<file path="config.mk">
export PLATFORM = ihp-sg13g2
export DESIGN_NAME = mul8_err_monitor
export DESIGN_NICKNAME = d
export VERILOG_FILES = /design/src/rtl/mul8_err_pkg.sv /design/src/rtl/mul8_err_datapath.sv /design/src/rtl/mul8_err_monitor.sv
export SDC_FILE = /design/constraint.sdc
export NUM_CORES = 1
export LEC_CHECK = 0
export ABC_AREA = 1
export BUFFER_PORTS_ARGS = -buffer_cell sg13g2_buf_2
export CAP_MARGIN = 40
export CORE_UTILIZATION = 56
export DETAILED_ROUTE_END_ITERATION = 8
export PLACE_DENSITY = 0.78
export SYNTH_ARGS = -nofsm -noshare
export SYNTH_HDL_FRONTEND = slang
export SYNTH_HIERARCHICAL = 1
export SYNTH_SLANG_ARGS = --single-unit
</file>
<file path="constraint.sdc">
create_clock -name clk -period 3.6 [get_ports clk]
set_clock_uncertainty 0.05 [all_clocks]
set_input_delay 0.54 -clock clk [delete_from_list [all_inputs] [get_ports clk]]
set_output_delay 0.54 -clock clk [all_outputs]
set_load 0.02 [all_outputs]
</file>
<file path="src/rtl/mul8_err_pkg.sv">
// Shared types and default widths for the 8-bit multiplier error monitor.
package mul8_err_pkg;

  localparam int N_BITS = 8;
  localparam int CNT_W  = 32;
  localparam int SUM_W  = 48;
  localparam int ED_W   = 2*N_BITS + 1;

  typedef enum logic [1:0] {
    IDLE  = 2'd0,
    RUN   = 2'd1,
    DRAIN = 2'd2,
    DONE  = 2'd3
  } state_t;

endpackage

</file>
<file path="src/rtl/mul8_err_datapath.sv">
// Two-stage pipeline: captures an accepted sample, then derives the exact
// product, signed/absolute error distance and error flag.
module mul8_err_datapath
  import mul8_err_pkg::*;
#(
  parameter int N_BITS = mul8_err_pkg::N_BITS
) (
  input  logic                      clk,
  input  logic                      rst_n,
  input  logic                      xfer,
  input  logic [N_BITS-1:0]         a,
  input  logic [N_BITS-1:0]         b,
  input  logic [2*N_BITS-1:0]       o,
  output logic                      s1_valid,
  output logic                      s2_valid,
  output logic signed [2*N_BITS:0]  ed,
  output logic [2*N_BITS-1:0]       abs_ed,
  output logic                      err
);

  localparam int P_W = 2*N_BITS;

  logic [N_BITS-1:0]       a_q;
  logic [N_BITS-1:0]       b_q;
  logic [P_W-1:0]          o_q;
  logic [P_W-1:0]          exact_c;
  logic signed [P_W:0]     ed_c;
  logic [P_W-1:0]          abs_c;

  assign exact_c = {{N_BITS{1'b0}}, a_q} * {{N_BITS{1'b0}}, b_q};
  // One extra bit so both exact-below and exact-above cases stay representable.
  assign ed_c    = $signed({1'b0, exact_c}) - $signed({1'b0, o_q});
  assign abs_c   = ed_c[P_W] ? P_W'(-ed_c) : ed_c[P_W-1:0];

  always_ff @(posedge clk or negedge rst_n) begin
    if (!rst_n) begin
      s1_valid <= 1'b0;
      a_q      <= '0;
      b_q      <= '0;
      o_q      <= '0;
    end else begin
      s1_valid <= xfer;
      if (xfer) begin
        a_q <= a;
        b_q <= b;
        o_q <= o;
      end
    end
  end

  always_ff @(posedge clk or negedge rst_n) begin
    if (!rst_n) begin
      s2_valid <= 1'b0;
      ed       <= '0;
      abs_ed   <= '0;
      err      <= 1'b0;
    end else begin
      s2_valid <= s1_valid;
      if (s1_valid) begin
        ed     <= ed_c;
        abs_ed <= abs_c;
        err    <= (ed_c != '0);
      end
    end
  end

endmodule

</file>
<file path="src/rtl/mul8_err_monitor.sv">
// Error-metric accumulator for approximate 8-bit multipliers: run control,
// accepted-sample counter and the count/sum/max accumulators.
//
// state | meaning
// IDLE  | after reset, waiting for start
// RUN   | accepting samples until num_samples have been taken
// DRAIN | no more input; waiting for the pipeline to empty
// DONE  | totals stable; a new start re-arms
module mul8_err_monitor
  import mul8_err_pkg::*;
#(
  parameter int N_BITS = mul8_err_pkg::N_BITS,
  parameter int CNT_W  = mul8_err_pkg::CNT_W,
  parameter int SUM_W  = mul8_err_pkg::SUM_W
) (
  input  logic                    clk,
  input  logic                    rst_n,
  input  logic                    start,
  input  logic [CNT_W-1:0]        num_samples,
  input  logic                    in_valid,
  output logic                    in_ready,
  input  logic [N_BITS-1:0]       in_a,
  input  logic [N_BITS-1:0]       in_b,
  input  logic [2*N_BITS-1:0]     in_o,
  output logic                    busy,
  output logic                    done,
  output logic [CNT_W-1:0]        sample_count,
  output logic [CNT_W-1:0]        err_count,
  output logic [SUM_W-1:0]        sum_abs_ed,
  output logic signed [SUM_W:0]   sum_ed,
  output logic [2*N_BITS-1:0]     max_abs_ed
);

  localparam int P_W  = 2*N_BITS;
  localparam int EDW  = 2*N_BITS + 1;

  state_t               state;
  state_t               state_nx;
  logic [CNT_W-1:0]     num_q;
  logic [CNT_W-1:0]     accepted;
  logic                 launch;
  logic                 xfer;
  logic                 s1_valid;
  logic                 s2_valid;
  logic signed [EDW-1:0] ed;
  logic [P_W-1:0]       abs_ed;
  logic                 err;

  always_ff @(posedge clk or negedge rst_n) begin
    if (!rst_n) state <= IDLE;
    else        state <= state_nx;
  end

  always_comb begin
    state_nx = state;
    case (state)
      IDLE, DONE: if (start) state_nx = (num_samples == '0) ? DONE : RUN;
      RUN:        if (accepted == num_q) state_nx = DRAIN;
      DRAIN:      if (!s1_valid && !s2_valid) state_nx = DONE;
      default:    state_nx = IDLE;
    endcase
  end

  always_comb begin
    in_ready = (state == RUN) && (accepted < num_q);
    busy     = (state == RUN) || (state == DRAIN);
    done     = (state == DONE);
    launch   = start && ((state == IDLE) || (state == DONE));
  end

  assign xfer = in_valid && in_ready;

  always_ff @(posedge clk or negedge rst_n) begin
    if (!rst_n) begin
      num_q    <= '0;
      accepted <= '0;
    end else if (launch) begin
      num_q    <= num_samples;
      accepted <= '0;
    end else if (xfer) begin
      accepted <= accepted + CNT_W'(1);
    end
  end

  mul8_err_datapath #(.N_BITS(N_BITS)) u_datapath (
    .clk      (clk),
    .rst_n    (rst_n),
    .xfer     (xfer),
    .a        (in_a),
    .b        (in_b),
    .o        (in_o),
    .s1_valid (s1_valid),
    .s2_valid (s2_valid),
    .ed       (ed),
    .abs_ed   (abs_ed),
    .err      (err)
  );

  // The pipeline is always empty when launch is honoured, so clear never races an update.
  always_ff @(posedge clk or negedge rst_n) begin
    if (!rst_n) begin
      sample_count <= '0;
      err_count    <= '0;
      sum_abs_ed   <= '0;
      sum_ed       <= '0;
      max_abs_ed   <= '0;
    end else if (launch) begin
      sample_count <= '0;
      err_count    <= '0;
      sum_abs_ed   <= '0;
      sum_ed       <= '0;
      max_abs_ed   <= '0;
    end else if (s2_valid) begin
      sample_count <= sample_count + CNT_W'(1);
      err_count    <= err_count + {{(CNT_W-1){1'b0}}, err};
      sum_abs_ed   <= sum_abs_ed + {{(SUM_W-P_W){1'b0}}, abs_ed};
      sum_ed       <= sum_ed + $signed({{(SUM_W+1-EDW){ed[EDW-1]}}, ed});
      if (abs_ed > max_abs_ed) max_abs_ed <= abs_ed;
    end
  end

endmodule
</file>
==> results of run 1 <==
worst reg2reg max path: cells and delay by family, from the launching register on:
kind            cells  stage delay, ps
compound gates      4             390
xor+xnor            1             110
simple gates       29            1900
flops               1             260
buf+inv             4             430
layout make-up:
| type | instances | area share [%] |
|---|---|---|
| clock buffer | 49 | 4.949 |
| timing repair buffer | 401 | 8.224 |
| sequential | 310 | 37.09 |
| multi-input combinational | 1941 | 44.56 |
| inverter | 383 | 5.162 |
| clock inverter | 1 | 0.01772 |
cells by family (layout without fill, tap and decap cells):
kind of cell	Yosys count	after routing
flops	310	310
xor+xnor	201	201
compound gates	428	428
buf+inv	519	834
mux	30	30
simple gates	1282	1282
per-layer routing:
metal	wire length [um]	vias to the layer above
Metal1	-	9664
Metal5	0	-
Metal4	3103	0
Metal2	39210	8412
Metal3	32070	518
final timing paths:
kind                                        start                   end  slack [ps]  cells past startpoint
worst max-delay path            u_datapath/a_q[1]  u_datapath/abs_ed[6]         350                     38
worst min-delay path             sample_count[31]      sample_count[31]         260                      1
worst max register to register  u_datapath/a_q[1]  u_datapath/abs_ed[6]         350                     38
worst min register to register   sample_count[31]      sample_count[31]         260                      1
max in group asynchronous                   rst_n            sum_ed[36]        2060                      5
min in group asynchronous                   rst_n     u_datapath/a_q[5]         440                      1
metrics by stage:
stage	instance area, um^2	std cells
after floorplan	37140	2770
after global placement	38910	3035
after detailed placement	38910	3035
after CTS	40940	3085
after global routing	40950	3085
final	40950	3085
cells in the final DEF, fill, tap and decap left out, types with 46 or more instances in the layout:
master,n
sg13g2_xnor2_1,118
sg13g2_nand2b_1,46
sg13g2_nand2_2,84
sg13g2_xor2_1,83
sg13g2_nor2_1,315
sg13g2_a21oi_1,158
sg13g2_nor2b_1,53
sg13g2_buf_2,252
sg13g2_dfrbpq_1,310
sg13g2_buf_1,149
sg13g2_inv_1,375
sg13g2_nand3_1,98
sg13g2_nor3_1,114
sg13g2_o21ai_1,208
sg13g2_nand2_1,446
registers in the layout, indices dropped and copies added, names as in the netlist:
name,count
u_datapath/err,1
sum_abs_ed,48
sample_count,32
u_datapath/ed,17
state,2
u_datapath/s1_valid,1
u_datapath/o_q,16
u_datapath/s2_valid,1
u_datapath/a_q,8
num_q,32
max_abs_ed,16
accepted,32
u_datapath/b_q,8
sum_ed,49
u_datapath/abs_ed,15
err_count,32
==> metrics.txt, run 1 <==
# TYPE chip_impl_metric gauge
chip_impl_info{name="critPathCaptureType",value="register"} 1
chip_impl_metric{name="syn-num-nets",unit=""} 2838
chip_impl_metric{name="die_area",unit="um^2"} 85570
chip_impl_info{name="cts_tree",value="built"} 1
chip_impl_metric{name="vias_in_the_first_global_route",unit=""} 18270
chip_impl_info{name="critPathLaunchType",value="register"} 1
chip_impl_metric{name="tapcell.inserted",unit=""} 0
chip_impl_metric{name="clock_tree.htree_level_count",unit=""} 3
chip_impl_metric{name="post_synthesis_to_final_layout_area_growth",unit="%"} 10.27
chip_impl_metric{name="max_cap_violations",unit=""} 0
chip_impl_metric{name="sequential_cell_area",unit="um^2"} 15190
chip_impl_metric{name="globalRoutemetal2Util",unit="%"} 27.54
chip_impl_metric{name="row_count",unit=""} 67
chip_impl_metric{name="synth_xor_xnor_area_share",unit="%"} 7.857
chip_impl_metric{name="ant_nets",unit=""} 0
chip_impl_info{name="synth_top_cells_by_area",value="sg13g2_dfrbpq_1 41%, sg13g2_nand2_1 8.7%, sg13g2_nor2_1 6.2%"} 1
chip_impl_metric{name="global_route.overflow_total",unit=""} 0
chip_impl_info{name="ys.flop_type",value="sg13g2_dfrbpq_1"} 1
chip_impl_metric{name="number_of_vias_per_cell_after_detailed_routing",unit=""} 6.027
chip_impl_metric{name="clk-insertion-delay-late",unit="ps"} 330
chip_impl_metric{name="detailedRoute.firstPassIterationCount",unit=""} 5
chip_impl_metric{name="synthCells",unit=""} 2770
chip_impl_metric{name="route.detailed.drc",unit=""} 0
chip_impl_metric{name="place.detailed.hpwl",unit="um"} 60090
chip_impl_metric{name="chipWidth",unit="um"} 292.5
chip_impl_info{name="critPathTopFamily",value="simple AND/OR/NAND/NOR gates"} 1
chip_impl_metric{name="count_of_instances_resized_after_the_clock_tree_is_built",unit=""} 0
chip_impl_metric{name="cts.hold.buffers_added",unit=""} 0
chip_impl_metric{name="final_min_period_over_clock_period",unit="%"} 90.35
chip_impl_info{name="timing_worst_setup_path_type",value="reg2reg"} 1
chip_impl_metric{name="global_route.usage.metal4",unit="%"} 0.2899
chip_impl_metric{name="num-fill-cells",unit=""} 3402
chip_impl_info{name="post-synth-top-area-cell",value="sg13g2_dfrbpq_1"} 1
chip_impl_metric{name="insertedDiodeCount",unit=""} 0
chip_impl_metric{name="upper_clock_frequency_limit",unit="MHz"} 307.4
chip_impl_metric{name="postSynthRegisterBits",unit=""} 310
chip_impl_metric{name="yosysWarnings",unit=""} 4
chip_impl_metric{name="dr_wl_cell",unit="um"} 24.11
chip_impl_info{name="worstHoldPathType",value="reg2reg"} 1
chip_impl_metric{name="routabilityCongestion",unit=""} 0.5440
chip_impl_metric{name="worstPathRequired",unit="ps"} 3750
chip_impl_metric{name="synth.cell_area",unit="um^2"} 37140
chip_impl_metric{name="synth-simple-area-share",unit="%"} 28.77
chip_impl_metric{name="layout-drive-gt1-share",unit="%"} 14.13
chip_impl_info{name="clock_root_buffer",value="sg13g2_buf_8"} 1
chip_impl_metric{name="holdWs",unit="ps"} 260.2
chip_impl_metric{name="synth_cell_types",unit=""} 39
chip_impl_metric{name="grt.total_usage",unit="%"} 11.13
chip_impl_metric{name="hold_violations",unit=""} 0
chip_impl_info{name="slowest_stage",value="sg13g2_dfrbpq_1"} 1
chip_impl_metric{name="timing.critical_path.slowest_cell_delay",unit="ps"} 260
chip_impl_metric{name="wire_length_of_the_first_global_routing_pass",unit="um"} 117000
chip_impl_metric{name="gr-usage-metal3",unit="%"} 17.65
chip_impl_metric{name="io_pins",unit=""} 248
chip_impl_metric{name="finalSetupViolations",unit=""} 0
chip_impl_metric{name="sum_of_buffers_and_inverters_on_the_critical_path",unit=""} 4
chip_impl_metric{name="routed_wl",unit="um"} 74390
chip_impl_metric{name="synth_area_per_cell",unit="um^2"} 13.41
chip_impl_metric{name="grt_antenna_before_repair",unit=""} 0
chip_impl_metric{name="multi_input_comb_area",unit="um^2"} 18250
chip_impl_metric{name="tritoncts.num_buffers",unit=""} 48
chip_impl_metric{name="dpl_worst_slack",unit="ps"} 319.6
chip_impl_info{name="synth_top_cells_by_count",value="446 x sg13g2_nand2_1, 375 x sg13g2_inv_1, 315 x sg13g2_nor2_1, 310 x sg13g2_dfrbpq_1, 208 x sg13g2_o21ai_1"} 1
chip_impl_info{name="synth_comb_area_leader",value="simple AND/OR/NAND/NOR gates"} 1
chip_impl_metric{name="worstPathMaxFanout",unit=""} 8
chip_impl_metric{name="synthesized_area_fraction_occupied_by_ao_oa_aoi_and_oai_cells",unit="%"} 11.04
chip_impl_metric{name="seq_area_frac_synth",unit="%"} 40.90
chip_impl_metric{name="cts.reportedPaths.clkPinSlew",unit="ps"} 30
chip_impl_metric{name="cts_sink_cnt",unit=""} 310
chip_impl_metric{name="core_area",unit="um^2"} 65040
chip_impl_metric{name="synth.area.mux_share",unit="%"} 1.466
chip_impl_metric{name="fanout_violations",unit=""} 0
chip_impl_metric{name="worst-endpoint-arrival",unit="ps"} 3410
chip_impl_info{name="grt_setup_unrepaired",value="false"} 1
chip_impl_metric{name="clock_tree.buffer_depth",unit=""} 3
chip_impl_metric{name="grt_max_degree",unit=""} 9
chip_impl_metric{name="number_of_nets_in_the_layout",unit=""} 3153
chip_impl_info{name="status",value="complete, no violations"} 1
chip_impl_metric{name="initial_core_util",unit="%"} 57.10
chip_impl_metric{name="fin_util",unit="%"} 62.96
chip_impl_metric{name="io_buffers",unit=""} 247
chip_impl_metric{name="period_minus_slack",unit="ps"} 3253
chip_impl_metric{name="post-route-worst-setup-slack",unit="ps"} 347.3
chip_impl_metric{name="synth.top_cell.area_share",unit="%"} 40.90
chip_impl_info{name="synth.most_common_cell",value="sg13g2_nand2_1"} 1
chip_impl_metric{name="cts_setup_buffers",unit=""} 0
chip_impl_metric{name="final.setup.tns",unit="ps"} 0
chip_impl_metric{name="worst-slew-pin-transition",unit="ps"} 333.5
chip_impl_info{name="critPathMostFrequentCell",value="sg13g2_nand2_2"} 1
chip_impl_metric{name="routed_via_count",unit=""} 18590
chip_impl_metric{name="drt_first_iter_violations",unit=""} 1205
chip_impl_metric{name="final-max-slew-violation-count",unit=""} 0
chip_impl_metric{name="die_h",unit="um"} 292.5
chip_impl_metric{name="maxSlewHeadroom",unit="%"} 86.70
chip_impl_info{name="busiest_layer",value="Metal2"} 1
Power of run 1 is not shown: default switching activity piles up to over one toggle a cycle in this logic, so the estimate is an artifact.
==> inputs of run 2 (changes only) <==
--- a/config.mk
+++ b/config.mk
@@ -8,9 +8,11 @@
 export ABC_AREA = 1
 export BUFFER_PORTS_ARGS = -buffer_cell sg13g2_buf_2
 export CAP_MARGIN = 40
-export CORE_UTILIZATION = 56
+export CELL_PAD_IN_SITES_DETAIL_PLACEMENT = 1
+export CELL_PAD_IN_SITES_GLOBAL_PLACEMENT = 1
+export CORE_UTILIZATION = 46
 export DETAILED_ROUTE_END_ITERATION = 8
-export PLACE_DENSITY = 0.78
+export PLACE_DENSITY_LB_ADDON = 0.1
 export SYNTH_ARGS = -nofsm -noshare
 export SYNTH_HDL_FRONTEND = slang
 export SYNTH_HIERARCHICAL = 1
==> run 2 against run 1 <==
Maximum frequency up 0.49%. Worst hold slack worse by 8.3 ps. Count of clock-buffer cells in the layout unchanged. Worst setup slack better by 16 ps. Cell area up 0.57%. Utilization down 11 points. First-iteration DRC count down 33%. Via count down 1.1%. Critical path depth down 3. Sequential cell count unchanged. Critical endpoint unchanged.
==> metrics.txt, run 2 (synthesis gave the netlist of run 1 again) <==
# TYPE chip_impl_metric gauge
chip_impl_info{name="status",value="complete, no violations"} 1
chip_impl_metric{name="finalSetupViolations",unit=""} 0
chip_impl_info{name="clock_root_buffer",value="sg13g2_buf_16"} 1
chip_impl_metric{name="hold_violations",unit=""} 0
chip_impl_metric{name="routed_wl",unit="um"} 83380
chip_impl_metric{name="period_minus_slack",unit="ps"} 3237
chip_impl_info{name="worstHoldPathType",value="reg2reg"} 1
chip_impl_metric{name="number_of_vias_per_cell_after_detailed_routing",unit=""} 5.953
chip_impl_metric{name="place.detailed.hpwl",unit="um"} 68000
chip_impl_metric{name="clk-insertion-delay-late",unit="ps"} 270
chip_impl_metric{name="layout.cell_area.non_filler",unit="um^2"} 41180
chip_impl_metric{name="die_h",unit="um"} 319.1
chip_impl_metric{name="post_synthesis_to_final_layout_area_growth",unit="%"} 10.89
chip_impl_metric{name="io_buffers",unit=""} 247
chip_impl_info{name="cts_tree",value="built"} 1
chip_impl_info{name="crit_path_capture",value="u_datapath/abs_ed[6]"} 1
chip_impl_info{name="largestRegisters",value="sum_ed (49), sum_abs_ed (48)"} 1
chip_impl_metric{name="grt_antenna_before_repair",unit=""} 0
chip_impl_metric{name="number_of_nets_in_the_layout",unit=""} 3157
chip_impl_info{name="critPathLaunchType",value="register"} 1
chip_impl_metric{name="core_area",unit="um^2"} 79350
chip_impl_info{name="worst_setup_path_startpoint",value="u_datapath/a_q[0]"} 1
chip_impl_metric{name="fanout_violations",unit=""} 0
chip_impl_metric{name="worst-slew-pin-transition",unit="ps"} 350.7
chip_impl_info{name="slowest_stage",value="sg13g2_dfrbpq_1"} 1
chip_impl_metric{name="row_count",unit=""} 74
chip_impl_metric{name="initial_core_util",unit="%"} 46.80
chip_impl_metric{name="fin_cells",unit=""} 3089
chip_impl_metric{name="routed_via_count",unit=""} 18390
chip_impl_metric{name="chipWidth",unit="um"} 319.1
chip_impl_metric{name="tritoncts.num_buffers",unit=""} 48
chip_impl_info{name="regMostFlops",value="sum_ed"} 1
chip_impl_metric{name="tapcell.inserted",unit=""} 0
chip_impl_info{name="layout.cells.most_common",value="sg13g2_nand2_1"} 1
chip_impl_metric{name="post-route-worst-setup-slack",unit="ps"} 363.1
chip_impl_info{name="critPathMostFrequentCell",value="sg13g2_nand2_2"} 1
chip_impl_metric{name="wire_length_of_the_first_global_routing_pass",unit="um"} 130800
chip_impl_metric{name="io_pins",unit=""} 248
chip_impl_metric{name="final_min_period_over_clock_period",unit="%"} 89.91
chip_impl_info{name="final_cell_mix",value="446 x sg13g2_nand2_1, 375 x sg13g2_inv_1, 315 x sg13g2_nor2_1"} 1
chip_impl_metric{name="timing.critical_path.slowest_cell_delay",unit="ps"} 260
chip_impl_metric{name="cts.reportedPaths.clkPinSlew",unit="ps"} 30
chip_impl_metric{name="upper_clock_frequency_limit",unit="MHz"} 308.9
chip_impl_metric{name="num-fill-cells",unit=""} 5668
chip_impl_metric{name="max_cap_violations",unit=""} 0
chip_impl_metric{name="route.detailed.drc",unit=""} 0
chip_impl_metric{name="global_route.overflow_total",unit=""} 0
chip_impl_metric{name="layout-drive-gt1-share",unit="%"} 14.24
chip_impl_metric{name="worstPathRequired",unit="ps"} 3690
chip_impl_metric{name="placed_cells_incl_taps",unit=""} 3038
chip_impl_info{name="timing.rr.start",value="u_datapath/a_q[0]"} 1
chip_impl_info{name="r2r-end",value="u_datapath/abs_ed[6]"} 1
chip_impl_metric{name="grt_max_degree",unit=""} 9
chip_impl_metric{name="worstPathMaxFanout",unit=""} 7
chip_impl_metric{name="insertedDiodeCount",unit=""} 0
chip_impl_metric{name="vias_in_the_first_global_route",unit=""} 19300
chip_impl_metric{name="grt.total_usage",unit="%"} 10.58
chip_impl_metric{name="largest_register_ff_count",unit=""} 49
chip_impl_metric{name="timing.reg2reg.setup_slack",unit="ps"} 360
chip_impl_metric{name="dpl_worst_slack",unit="ps"} 191.6
chip_impl_metric{name="cts.hold.buffers_added",unit=""} 0
chip_impl_info{name="critPathCaptureType",value="register"} 1
chip_impl_metric{name="detailedRoute.firstPassIterationCount",unit=""} 5
chip_impl_metric{name="worstRegToRegCells",unit=""} 35
chip_impl_metric{name="drt_first_iter_violations",unit=""} 810
chip_impl_info{name="timing_worst_setup_path_type",value="reg2reg"} 1
chip_impl_metric{name="dr_wl_cell",unit="um"} 26.99
chip_impl_metric{name="clock_tree.buffer_depth",unit=""} 3
chip_impl_metric{name="postPlaceCellArea",unit="um^2"} 38940
chip_impl_metric{name="final-max-slew-violation-count",unit=""} 0
chip_impl_metric{name="die_area",unit="um^2"} 101800
chip_impl_metric{name="ant_nets",unit=""} 0
chip_impl_metric{name="routabilityCongestion",unit=""} 0.5103
chip_impl_metric{name="maxSlewHeadroom",unit="%"} 86.01
chip_impl_metric{name="clock_tree.htree_level_count",unit=""} 3
chip_impl_metric{name="worst-endpoint-arrival",unit="ps"} 3320
chip_impl_metric{name="cts_sink_cnt",unit=""} 310
[run 2: timing repair]
action                     CTS  global route
setup buffers                0             1
hold endpoints to repair     0             0
setup endpoints to repair    0            16
resized for setup            0             4
[run 2: how the worst min path moves through the flow]
stage / from / end / slack (ps) / depth (start not counted)
CTS: err_count[10] / err_count[10] / 260 / 2
global route: sample_count[31] / sample_count[31] / 270 / 1
finish: err_count[10] / err_count[10] / 250 / 2
detailed placement: sample_count[31] / sample_count[31] / 250 / 1
floorplan: u_datapath/s1_valid / u_datapath/s2_valid / 160 / 0
global placement: sum_abs_ed[45] / sum_abs_ed[45] / 250 / 2
[run 2: critical path: cells and delay by family, from the launching register on]
kind,cells,cell delay [ps]
xor gates and xnor gates,1,100
buffers and inverters,4,420
AOI/OAI and AO/OA,4,460
and+or+nand+nor,26,1820
DFF,1,260
[run 2: layer usage]
layer   vias to the layer above  share of wire (%)  wire (um)  GRT usage (%)
Metal1                     9690                  -          -              -
Metal2                     8474                 55      45610          26.73
Metal3                      225                 43      36170          16.45
Metal4                        0                1.9       1597         0.1421
Metal5                        -                  0          0              0
[run 2: cell type report]
type / count / area (um^2) / share of cell area, %
repair buffers: 405 / 3404 / 8.266
clock inverters: 1 / 7.258 / 0.01762
clock buffers: 49 / 2223 / 5.397
flip-flops and latches: 310 / 15190 / 36.88
inverters: 383 / 2114 / 5.133
multi-input cells: 1941 / 18250 / 44.31
[run 2: metrics by stage]
step / setup TNS, ps / hold slack (ps) / util, %
after global placement: 0 / 246.2 / 49.07
final: 0 / 251.8 / 51.90
after global routing: -20.43 / 272.6 / 51.90
after floorplan: 0 / 155.0 / -
after detailed placement: 0 / 249.0 / 49.07
after CTS: 0 / 256.4 / 51.88
Power of run 2 is left out for the same reason.
==> inputs of run 3 (changes only) <==
--- a/config.mk
+++ b/config.mk
@@ -6,7 +6,7 @@
 export NUM_CORES = 1
 export LEC_CHECK = 0
 export ABC_AREA = 1
-export BUFFER_PORTS_ARGS = -buffer_cell sg13g2_buf_2
+export BUFFER_PORTS_ARGS = -buffer_cell sg13g2_buf_4
 export CAP_MARGIN = 40
 export CELL_PAD_IN_SITES_DETAIL_PLACEMENT = 1
 export CELL_PAD_IN_SITES_GLOBAL_PLACEMENT = 1
==> constraint.sdc (replaced) <==
create_clock -name clk -period 3.6 [get_ports clk]
set_clock_uncertainty 0.05 [all_clocks]
set_input_delay 0.54 -clock clk [delete_from_list [all_inputs] [get_ports clk]]
set_output_delay 0.54 -clock clk [all_outputs]
set_load 0.05 [all_outputs]
==> run 3 against run 2 <==
Final cell count barely moved. Non-clock buffer count rose by 1. Count of clock-buffer cells in the layout did not move. Utilization rose by 1.7 points. Maximum frequency fell by 0.31%. Routed wire length rose by 1.1%. First-iteration DRC count rose by 9.3%. Cell area rose by 3.4%. Worst setup slack got worse by 10 ps. Global-route usage rose by 0.18 points. Critical path depth fell by 9. Critical path type unchanged. Sequential share of layout area fell by 1.2 points.
==> metrics.txt, run 3 (synthesis gave the netlist of run 1 again) <==
# TYPE chip_impl_metric gauge
chip_impl_info{name="regMostFlops",value="sum_ed"} 1
chip_impl_metric{name="global_route.overflow_total",unit=""} 0
chip_impl_metric{name="multi_input_comb_area",unit="um^2"} 18250
chip_impl_metric{name="drt_first_iter_violations",unit=""} 885
chip_impl_metric{name="timing.critical_path.slowest_cell_delay",unit="ps"} 280
chip_impl_metric{name="number_of_vias_per_cell_after_detailed_routing",unit=""} 6.001
chip_impl_metric{name="detailedRoute.firstPassIterationCount",unit=""} 5
chip_impl_info{name="clock_root_buffer",value="sg13g2_buf_16"} 1
chip_impl_metric{name="final.setup.tns",unit="ps"} 0
chip_impl_metric{name="globalRoutemetal2Util",unit="%"} 27.48
chip_impl_info{name="timing_worst_setup_path_type",value="reg2reg"} 1
chip_impl_metric{name="largest_register_ff_count",unit=""} 49
chip_impl_metric{name="maxSlewHeadroom",unit="%"} 84.38
chip_impl_metric{name="worstPathMaxFanout",unit=""} 5
chip_impl_metric{name="final-max-slew-violation-count",unit=""} 0
chip_impl_metric{name="clock_tree.htree_level_count",unit=""} 3
chip_impl_metric{name="chipWidth",unit="um"} 319.1
chip_impl_metric{name="finalSetupViolations",unit=""} 0
chip_impl_metric{name="max_cap_violations",unit=""} 0
chip_impl_metric{name="clk-insertion-delay-late",unit="ps"} 280
chip_impl_metric{name="tapcell.inserted",unit=""} 0
chip_impl_info{name="busiest_layer",value="Metal2"} 1
chip_impl_info{name="critPathLaunchType",value="register"} 1
chip_impl_metric{name="global_route.usage.metal4",unit="%"} 0.07524
chip_impl_metric{name="gr-usage-metal3",unit="%"} 16.57
chip_impl_metric{name="grt_max_degree",unit=""} 9
chip_impl_info{name="critPathCaptureType",value="register"} 1
chip_impl_metric{name="initial_core_util",unit="%"} 46.80
chip_impl_metric{name="worstPathRequired",unit="ps"} 3690
chip_impl_metric{name="sum_of_buffers_and_inverters_on_the_critical_path",unit=""} 1
chip_impl_metric{name="core_area",unit="um^2"} 79350
chip_impl_info{name="slowest_stage",value="sg13g2_nor3_2"} 1
chip_impl_metric{name="ant_nets",unit=""} 0
chip_impl_metric{name="row_count",unit=""} 74
chip_impl_metric{name="tritoncts.num_buffers",unit=""} 48
chip_impl_metric{name="cts_sink_cnt",unit=""} 310
chip_impl_metric{name="dpl_worst_slack",unit="ps"} 242.0
chip_impl_metric{name="num-fill-cells",unit=""} 5595
chip_impl_metric{name="number_of_nets_in_the_layout",unit=""} 3158
chip_impl_metric{name="post_synthesis_to_final_layout_area_growth",unit="%"} 14.61
chip_impl_metric{name="grt.total_usage",unit="%"} 10.76
chip_impl_info{name="status",value="complete, no violations"} 1
chip_impl_metric{name="die_area",unit="um^2"} 101800
chip_impl_info{name="cts_tree",value="built"} 1
chip_impl_info{name="final_cell_mix",value="446 x sg13g2_nand2_1, 375 x sg13g2_inv_1, 315 x sg13g2_nor2_1"} 1
chip_impl_info{name="largestRegisters",value="sum_ed (49), sum_abs_ed (48)"} 1
chip_impl_info{name="critPathTopFamily",value="simple AND/OR/NAND/NOR gates"} 1
chip_impl_metric{name="wire_length_of_the_first_global_routing_pass",unit="um"} 132600
chip_impl_metric{name="clock_tree.buffer_depth",unit=""} 3
chip_impl_metric{name="place.detailed.hpwl",unit="um"} 68340
chip_impl_metric{name="route.detailed.drc",unit=""} 0
chip_impl_metric{name="io_buffers",unit=""} 247
chip_impl_metric{name="worst-endpoint-arrival",unit="ps"} 3340
chip_impl_metric{name="layout-drive-gt1-share",unit="%"} 14.40
chip_impl_metric{name="worst-slew-pin-transition",unit="ps"} 391.7
chip_impl_info{name="critPathMostFrequentCell",value="sg13g2_nand2_2"} 1
chip_impl_metric{name="routed_via_count",unit=""} 18540
chip_impl_info{name="layout.cells.most_common",value="sg13g2_nand2_1"} 1
chip_impl_metric{name="dr_wl_cell",unit="um"} 27.29
chip_impl_metric{name="final_min_period_over_clock_period",unit="%"} 90.19
chip_impl_metric{name="insertedDiodeCount",unit=""} 0
chip_impl_metric{name="io_pins",unit=""} 248
chip_impl_metric{name="cts.reportedPaths.clkPinSlew",unit="ps"} 30
chip_impl_metric{name="hold_violations",unit=""} 0
chip_impl_metric{name="fanout_violations",unit=""} 0
chip_impl_metric{name="routabilityCongestion",unit=""} 0.5117
chip_impl_metric{name="grt_antenna_before_repair",unit=""} 0
chip_impl_metric{name="routed_wl",unit="um"} 84320
chip_impl_metric{name="period_minus_slack",unit="ps"} 3247
chip_impl_metric{name="vias_in_the_first_global_route",unit=""} 19470
chip_impl_info{name="worstHoldPathType",value="reg2reg"} 1
chip_impl_metric{name="sequential_cell_area",unit="um^2"} 15190
chip_impl_metric{name="upper_clock_frequency_limit",unit="MHz"} 308.0
chip_impl_metric{name="die_h",unit="um"} 319.1
chip_impl_metric{name="post-route-worst-setup-slack",unit="ps"} 353.1
==> run 3: changes by cell type in the layout (fill, tap and decap cells not counted), sizes merged <==
cell | before | now
buf | 454 | 455
==> run 3: repair_timing <==
item / 4_1_cts / 5_1_grt
hold buffers: 0 / 0
setup endpoints to repair: 0 / 17
setup buffers: 0 / 8
gates resized for setup: 0 / 10
==> run 3: layout make-up <==
type | instances | area share, %
timing repair buffer | 406 | 11.24
sequential | 310 | 35.69
inverter | 383 | 4.966
clock inverter | 1 | 0.01705
clock buffer | 49 | 5.222
multi-input combinational | 1941 | 42.87
==> run 3: path summary, 6_finish.rpt <==
kind                                            from               endpoint  slack, ps  depth (start not counted)
worst max-delay path            u_datapath/abs_ed[1]         sum_abs_ed[46]        350                         26
worst min-delay path             u_datapath/s1_valid  u_datapath/abs_ed[15]        260                          2
worst max register to register  u_datapath/abs_ed[1]         sum_abs_ed[46]        350                         26
worst min register to register   u_datapath/s1_valid  u_datapath/abs_ed[15]        260                          2
max in group asynchronous                      rst_n        sample_count[0]       1980                          5
min in group asynchronous                      rst_n              num_q[12]        470                          1
==> run 3: worst reg2reg max path: stages, from the launching register on <==
cell and delay, ps:
sg13g2_dfrbpq_1 250, sg13g2_xnor2_1 140, sg13g2_nor3_2 110, sg13g2_a21oi_2 80
sg13g2_a21oi_2 110, sg13g2_o21ai_1 140, sg13g2_a21oi_2 120, sg13g2_nand2_2 70
sg13g2_nand2_2 40, sg13g2_nand3_1 130, sg13g2_nand2_2 60, sg13g2_nand3_1 100
sg13g2_nand2_2 60, sg13g2_nand2_2 50, sg13g2_nand2_2 40, sg13g2_nand2_2 50
sg13g2_nor2_2 80, sg13g2_nand2_2 70, sg13g2_nand2_2 40, sg13g2_nand4_1 260
sg13g2_nor3_2 180, sg13g2_nand3_1 250, sg13g2_nor3_2 290, sg13g2_inv_4 80
sg13g2_nor2_2 80, sg13g2_nor2_1 60, sg13g2_nor3_2 100
==> run 3: per-stage QoR <==
| step | std cells | utilization [%] | area (um^2) | hold WS (ps) |
|---|---|---|---|---|
| floorplan | 2770 | - | 37140 | 155.0 |
| global placement | 3032 | 50.72 | 40250 | 242.9 |
| detailed placement | 3032 | 50.72 | 40250 | 253.2 |
| CTS | 3082 | 53.53 | 42480 | 258.5 |
| global route | 3090 | 53.64 | 42560 | 281.0 |
| finish | 3090 | 53.64 | 42560 | 257.6 |
==> run 3: routing by layer <==
layer   share of wire [%]  up-vias  wire, um
Metal5                  0        -         0
Metal4                1.8        0      1491
Metal3                 43      240     36260
Metal2                 55     8622     46570
Metal1                  -     9680         -
Power of run 3 is left out for the same reason.
